<file path="src/rtl/tanh_pwl_stream.sv">
// -----------------------------------------------------------------------------
// tanh_pwl_stream
//
// Streaming tanh activation built from a shift-add piecewise-linear curve
// (four linear segments plus saturation), odd-symmetric, with no multipliers.
// LANES signed samples travel together as one beat under a single
// valid/ready handshake, through a three-stage pipeline:
//   S0: magnitude, sign and segment select
//   S1: shift-add evaluation of the selected segment
//   S2: scale to output format, clamp, sign restore (this is out_data)
//
// Number formats (F = WIDTH-3):
//   input  Q3.F signed, range [-4, 4)
//   output Q1.(WIDTH-1) signed, range [-MAXP, MAXP], MAXP = 2^(WIDTH-1)-1
//
// Parameters:
//   WIDTH  sample width in and out (>= 6)
//   LANES  samples per beat
//
// Ports:
//   clk        rising-edge clock
//   rst_n      asynchronous active-low reset, flushes every in-flight beat
//   in_valid   input beat valid
//   in_ready   a beat can be accepted this cycle
//   in_data    lane k at bits [k*WIDTH +: WIDTH]
//   out_valid  output beat valid
//   out_ready  downstream accepts this cycle
//   out_data   results, same lane packing; held while out_valid && !out_ready
//   sat_cnt    saturating count of input lanes with |x| >= 2.25
//              (exists only when TANH_PWL_SATCNT_EN is defined)
//
// Optional feature macro: TANH_PWL_SATCNT_EN
//
// Handshake: a transfer happens on any cycle where valid && ready are both
// high. A stage loads when it is empty or when its current content moves on
// in the same cycle, so bubbles collapse and the pipe sustains 1 beat/cycle.
// Latency is 3 cycles from input acceptance to out_valid.
// -----------------------------------------------------------------------------
module tanh_pwl_stream #(
  parameter int WIDTH = 8,
  parameter int LANES = 1
) (
  input  logic                   clk,
  input  logic                   rst_n,
  input  logic                   in_valid,
  output logic                   in_ready,
  input  logic [WIDTH*LANES-1:0] in_data,
  output logic                   out_valid,
  input  logic                   out_ready,
  output logic [WIDTH*LANES-1:0] out_data
`ifdef TANH_PWL_SATCNT_EN
  ,
  output logic [15:0]            sat_cnt
`endif
);

  localparam int F = WIDTH - 3;

  // Segment edges expressed in input LSBs (Q3.F).
  localparam logic [WIDTH-1:0] EDGE_0P5  = WIDTH'(1 << (F - 1));
  localparam logic [WIDTH-1:0] EDGE_1P0  = WIDTH'(1 << F);
  localparam logic [WIDTH-1:0] EDGE_1P5  = WIDTH'(3 << (F - 1));
  localparam logic [WIDTH-1:0] EDGE_2P25 = WIDTH'(9 << (F - 2));

  // Segment offsets in input LSBs; 0.6875 is floored when F < 4.
  localparam logic [WIDTH-1:0] OFS_HALF   = WIDTH'(1 << (F - 2));
  localparam logic [WIDTH-1:0] OFS_QTR    = WIDTH'(1 << (F - 1));
  localparam logic [WIDTH-1:0] OFS_EIGHTH = WIDTH'((11 << F) >> 4);

  localparam logic [WIDTH-1:0] ONE = WIDTH'(1);

  // Largest positive output, widened to compare against the <<2 result.
  localparam logic [WIDTH+1:0] MAXP_EXT = {3'b000, {(WIDTH-1){1'b1}}};
  localparam logic [WIDTH-1:0] MAXP     = MAXP_EXT[WIDTH-1:0];

  typedef enum logic [2:0] {
    SEG_LIN    = 3'd0,  // a < 0.5      : y = a
    SEG_HALF   = 3'd1,  // a < 1.0      : y = a/2 + 0.25
    SEG_QTR    = 3'd2,  // a < 1.5      : y = a/4 + 0.5
    SEG_EIGHTH = 3'd3,  // a < 2.25     : y = a/8 + 0.6875
    SEG_SAT    = 3'd4   // a >= 2.25    : y = MAXP
  } seg_e;

  // ---------------------------------------------------------------------------
  // Stage advance network. advN is high when stage N may load this cycle.
  // ---------------------------------------------------------------------------
  logic v0, v1, v2;
  logic adv0, adv1, adv2;

  assign adv2      = !v2 || out_ready;
  assign adv1      = !v1 || adv2;
  assign adv0      = !v0 || adv1;
  assign in_ready  = adv0;
  assign out_valid = v2;

  // ---------------------------------------------------------------------------
  // S0 combinational: magnitude, sign, segment.
  // |x| is kept WIDTH bits unsigned so that -4.0 maps to +4.0 (MSB set).
  // ---------------------------------------------------------------------------
  logic [WIDTH-1:0] c0_abs [LANES];
  seg_e             c0_seg [LANES];
  logic [LANES-1:0] c0_neg;

  always_comb begin
    c0_neg = '0;
    for (int k = 0; k < LANES; k++) begin
      c0_neg[k] = in_data[k*WIDTH + WIDTH - 1];
      if (c0_neg[k]) begin
        c0_abs[k] = (~in_data[k*WIDTH +: WIDTH]) + ONE;
      end else begin
        c0_abs[k] = in_data[k*WIDTH +: WIDTH];
      end

      // Edges belong to the upper segment.
      if (c0_abs[k] < EDGE_0P5) begin
        c0_seg[k] = SEG_LIN;
      end else if (c0_abs[k] < EDGE_1P0) begin
        c0_seg[k] = SEG_HALF;
      end else if (c0_abs[k] < EDGE_1P5) begin
        c0_seg[k] = SEG_QTR;
      end else if (c0_abs[k] < EDGE_2P25) begin
        c0_seg[k] = SEG_EIGHTH;
      end else begin
        c0_seg[k] = SEG_SAT;
      end
    end
  end

  logic [WIDTH-1:0] s0_abs [LANES];
  seg_e             s0_seg [LANES];
  logic [LANES-1:0] s0_neg;

  always_ff @(posedge clk or negedge rst_n) begin
    if (!rst_n) begin
      v0     <= 1'b0;
      s0_neg <= '0;
      for (int k = 0; k < LANES; k++) begin
        s0_abs[k] <= '0;
        s0_seg[k] <= SEG_LIN;
      end
    end else if (adv0) begin
      v0 <= in_valid;
      if (in_valid) begin
        s0_neg <= c0_neg;
        for (int k = 0; k < LANES; k++) begin
          s0_abs[k] <= c0_abs[k];
          s0_seg[k] <= c0_seg[k];
        end
      end
    end
  end

  // ---------------------------------------------------------------------------
  // S1 combinational: shift-add. Right shifts truncate toward zero, which is
  // floor because the operand is a magnitude.
  // ---------------------------------------------------------------------------
  logic [WIDTH-1:0] c1_y [LANES];
  logic [LANES-1:0] c1_sat;

  always_comb begin
    c1_sat = '0;
    for (int k = 0; k < LANES; k++) begin
      c1_y[k] = '0;
      unique case (s0_seg[k])
        SEG_LIN:    c1_y[k] = s0_abs[k];
        SEG_HALF:   c1_y[k] = (s0_abs[k] >> 1) + OFS_HALF;
        SEG_QTR:    c1_y[k] = (s0_abs[k] >> 2) + OFS_QTR;
        SEG_EIGHTH: c1_y[k] = (s0_abs[k] >> 3) + OFS_EIGHTH;
        SEG_SAT:    c1_sat[k] = 1'b1;
        default:    c1_y[k] = '0;
      endcase
    end
  end

  logic [WIDTH-1:0] s1_y [LANES];
  logic [LANES-1:0] s1_sat;
  logic [LANES-1:0] s1_neg;

  always_ff @(posedge clk or negedge rst_n) begin
    if (!rst_n) begin
      v1     <= 1'b0;
      s1_sat <= '0;
      s1_neg <= '0;
      for (int k = 0; k < LANES; k++) begin
        s1_y[k] <= '0;
      end
    end else if (adv1) begin
      v1 <= v0;
      if (v0) begin
        s1_sat <= c1_sat;
        s1_neg <= s0_neg;
        for (int k = 0; k < LANES; k++) begin
          s1_y[k] <= c1_y[k];
        end
      end
    end
  end

  // ---------------------------------------------------------------------------
  // S2 combinational: Q3.F -> Q1.(WIDTH-1) is a left shift by 2, then clamp
  // to MAXP. Negation of a value in [0, MAXP] can never reach -2^(WIDTH-1).
  // ---------------------------------------------------------------------------
  logic [WIDTH+1:0]       c2_scaled [LANES];
  logic [WIDTH-1:0]       c2_mag    [LANES];
  logic [WIDTH*LANES-1:0] c2_res;

  always_comb begin
    c2_res = '0;
    for (int k = 0; k < LANES; k++) begin
      c2_scaled[k] = {s1_y[k], 2'b00};
      if (s1_sat[k] || (c2_scaled[k] > MAXP_EXT)) begin
        c2_mag[k] = MAXP;
      end else begin
        c2_mag[k] = c2_scaled[k][WIDTH-1:0];
      end
      if (s1_neg[k]) begin
        c2_res[k*WIDTH +: WIDTH] = (~c2_mag[k]) + ONE;
      end else begin
        c2_res[k*WIDTH +: WIDTH] = c2_mag[k];
      end
    end
  end

  always_ff @(posedge clk or negedge rst_n) begin
    if (!rst_n) begin
      v2       <= 1'b0;
      out_data <= '0;
    end else if (adv2) begin
      v2 <= v1;
      if (v1) begin
        out_data <= c2_res;
      end
    end
  end

`ifdef TANH_PWL_SATCNT_EN
  // ---------------------------------------------------------------------------
  // Saturation counter: counts saturating lanes of each accepted input beat.
  // One extra sum bit detects overflow; the counter then sticks at all-ones.
  // ---------------------------------------------------------------------------
  logic [16:0] sat_sum;

  always_comb begin
    sat_sum = {1'b0, sat_cnt};
    for (int k = 0; k < LANES; k++) begin
      if (c0_seg[k] == SEG_SAT) begin
        sat_sum = sat_sum + 17'd1;
      end
    end
  end

  always_ff @(posedge clk or negedge rst_n) begin
    if (!rst_n) begin
      sat_cnt <= '0;
    end else if (in_valid && in_ready) begin
      sat_cnt <= sat_sum[16] ? 16'hFFFF : sat_sum[15:0];
    end
  end
`endif

endmodule
</file>
<file path="config.mk">
export PLATFORM = asap7
export DESIGN_NAME = tanh_pwl_stream
export DESIGN_NICKNAME = d
export VERILOG_FILES = /design/src/rtl/tanh_pwl_stream.sv
export SDC_FILE = /design/constraint.sdc
export NUM_CORES = 1
export LEC_CHECK = 0
export ABC_AREA = 1
export BUFFER_PORTS_ARGS = -buffer_cell BUFx2_ASAP7_75t_R
export CORE_ASPECT_RATIO = 2
export CORE_MARGIN = 0.5
export CORE_UTILIZATION = 63
export CORNER = TC
export CTS_BUF_LIST = BUFx16f_ASAP7_75t_R
export DETAILED_ROUTE_END_ITERATION = 12
export PLACE_DENSITY = 0.92
export SLEW_MARGIN = 30
export SYNTH_ARGS = -nofsm -noshare
export SYNTH_HDL_FRONTEND = slang
export SYNTH_SLANG_ARGS = --single-unit
</file>
<file path="constraint.sdc">
# times in ps, capacitances in fF
create_clock -name clk -period 510 [get_ports clk]
set_input_delay 25.5 -clock clk [delete_from_list [all_inputs] [get_ports clk]]
set_output_delay 25.5 -clock clk [all_outputs]
set_load 2 [all_outputs]
</file>
==> impl_metrics.json <==
{
  "status": "complete, no violations",
  "slew-limit-headroom_pct": 55.3,
  "finalHoldViolCount": 0,
  "port_buffers": 21,
  "yosys-top-cells-area": "DFFASRHQNx1 (41%), NOR2x1 (8.3%), AO21x1 (6.3%), OAI21x1 (5.3%), INVx1 (4.7%)",
  "h-tree-depth": 2,
  "start_util_pct": 64.8,
  "grt_setup_unrepaired": "false",
  "drt_iter0_markers": 47,
  "max_cap_violations": 0,
  "critPathSlowestCell": "DFFASRHQNx1",
  "yosys.area.top_type_share_pct": 40.9,
  "worst-r2r-cell-count": 8,
  "cts_tree": "done",
  "top_level_ports": 22,
  "seq_area_frac_synth_pct": 40.9,
  "gr-total-overflow": 0,
  "hpwl_um": 390,
  "setup_ws_ps": 253,
  "synth-seq-cells": 33,
  "mostFrequentLayoutCell": "INVx1",
  "final_design_area_no_fill_um2": 37.0,
  "worstPathCellList": "NOR2x2, NAND2x2, INVx2, NAND2x2, AND2x4, INVx2, NOR2x1, AO21x1",
  "globalplace.congestion": 0.538,
  "cts_buffer_depth": 2,
  "cts.sinks": 33,
  "worst_slew_pin_slew_ps": 143,
  "vias_per_cell": 5.87,
  "setup_viol": 0,
  "min_from": "out_ready",
  "cp-startpoint": "out_valid",
  "place_area_um2": 35.2,
  "grt_pass1_wl_um": 864,
  "fmax_mhz": 3890,
  "netlist_area_um2": 30.6,
  "syn_inst": 223,
  "hold_class": "input pin to flip-flop",
  "cts_setup_buffers": 0,
  "power_leakage_nw": 23.1,
  "tns_ps": 0,
  "crit_type": "flip-flop to flip-flop",
  "yosys.area.top_type": "DFFASRHQNx1",
  "path_clk_slew_ps": 10,
  "worstReg2RegEnd": "s0_abs[3]",
  "critPathArrivalTime_ps": 279,
  "fin_crit_ps": 257,
  "cts-hold-fix-buffers": 0,
  "rr_startpoint": "out_valid",
  "yosysUniqueCellTypes": 28,
  "startpoint_type": "flip-flop",
  "cts_resized": 0,
  "worstPathMaxFanout": 17,
  "reg2reg_slack_ps": 253,
  "dieWidth_um": 5.93,
  "drt_first_pass_iters": 3,
  "nets": 292,
  "clock_latency_ps": 40,
  "area_growth_pct": 20.8,
  "finalCritPeriodShare_pct": 50.4,
  "track_usage_pct": 10.4,
  "slew_violations": 0,
  "rows": 36,
  "synth_warnings": 1,
  "antenna_left": 0,
  "endpoint_kind": "flip-flop",
  "vias": 2071,
  "core_area_um2": 47.2,
  "final_cell_mix": "INVx1 (34), DFFASRHQNx1 (33), TIEHIx1 (33), NOR2x1 (29), AO21x1 (22)",
  "power_density_nw_per_um2": 8980,
  "grt_max_degree": 34,
  "wl_per_cell_um": 1.40,
  "finalClockSkew_ps": 2.44,
  "cts_buffers": 5,
  "drc": 0,
  "drive_gt1_share_pct": 23.1,
  "grt_pass1_vias": 2015,
  "endpoint": "s0_abs[3]",
  "irDropWorstVdd_mv": 4.76,
  "antenna_cells": 0,
  "timing.hold.ws_ps": 0.425,
  "post-place-ws_ps": 254,
  "die_area_um2": 64.4,
  "clock-root-buffer": "BUFx16f",
  "worstPathRequired_ps": 531,
  "die_y_um": 10.9,
  "syn_area_per_cell_um2": 0.137,
  "finalWirelength_um": 495,
  "cpPeakStageDelay_ps": 71
}
worst max-delay path: cells and delay by family (launching register included):
| kind | cells | cell delay, ps |
|---|---|---|
| compound gates | 1 | 17 |
| buf+inv | 2 | 37 |
| flops | 1 | 71 |
| simple gates | 5 | 108 |
power breakdown:
part | total (W) | internal [W] | switching (W)
registers | 0.000112 | 0.0000943 | 0.0000173
logic | 0.000119 | 0.0000533 | 0.0000653
clock network | 0.000102 | 0.0000691 | 0.0000330
per-layer routing:
metal | global-route usage [%] | vias to the layer above | routed length (um)
M1 | - | 801 | -
M2 | 22.9 | 1142 | 169
M3 | 22.5 | 113 | 282
M4 | 2.20 | 15 | 30
M5 | 3.09 | 0 | 12
M6 | 0 | 0 | 0
M7 | 0 | - | 0
synthesized netlist by cell type:
cell and count:
AND2x2 6, XOR2x2 8, AO21x1 22, OAI21x1 14
AO21x2 1, NAND3x1 4, TIEHIx1 1, NOR3x1 1
AND2x4 2, OA21x2 8, NOR2x2 1, NOR2x1 29
BUFx12f 1, AO22x1 2, AOI22x1 4, AO32x1 2
AOI21x1 10, OR3x1 3, OAI22x1 1, INVx2 4
NAND2x2 2, INVx1 33, AND3x1 6, XNOR2x2 5
OR4x1 2, BUFx3 2, DFFASRHQNx1 33, NAND2x1 16
worst min-delay path by stage:
stage	endpoint	slack (ps)	cells past startpoint
floorplan	out_data[0]	4	0
global placement	out_valid	43	2
detailed placement	out_valid	43	2
CTS	out_valid	0.2	2
global route	out_valid	2	2
finish	out_valid	0.4	2
sequential cells by signal (all words and copies together), names as in the netlist:
register / flops
out_data: 8
v0: 1
s0_seg: 3
s1_y: 8
s0_neg: 1
s1_neg: 1
v1: 1
out_valid: 1
s1_sat: 1
s0_abs: 8
final cells by class:
type | instances | area [um^2]
clock inverter | 3 | 0.175
fill | 225 | 10.3
tap | 72 | 2.10
clock buffer | 5 | 1.60
multi-input combinational | 149 | 15.9
sequential | 33 | 12.5
timing repair buffer | 21 | 1.53
inverter | 37 | 1.68
tie | 33 | 1.44
logic make-up after synthesis:
kind of cell | Yosys count | share of synthesized area (%)
simple gates | 72 | 22.8
compound gates | 64 | 22.4
buf+inv | 40 | 6.91
flops | 33 | 40.9
xor+xnor | 13 | 6.81
other cells | 1 | 0.143
stage by stage:
step           std cells  util, %  power (W)
5_1_grt              353     78.3   0.000342
3_5_place_dp         345     74.5   0.000231
3_3_place_gp         345     74.5   0.000229
4_1_cts              353     78.3   0.000333
6_report             353     78.3   0.000332
2_1_floorplan        255        -   0.000209
(Power assumes the default switching activity.)
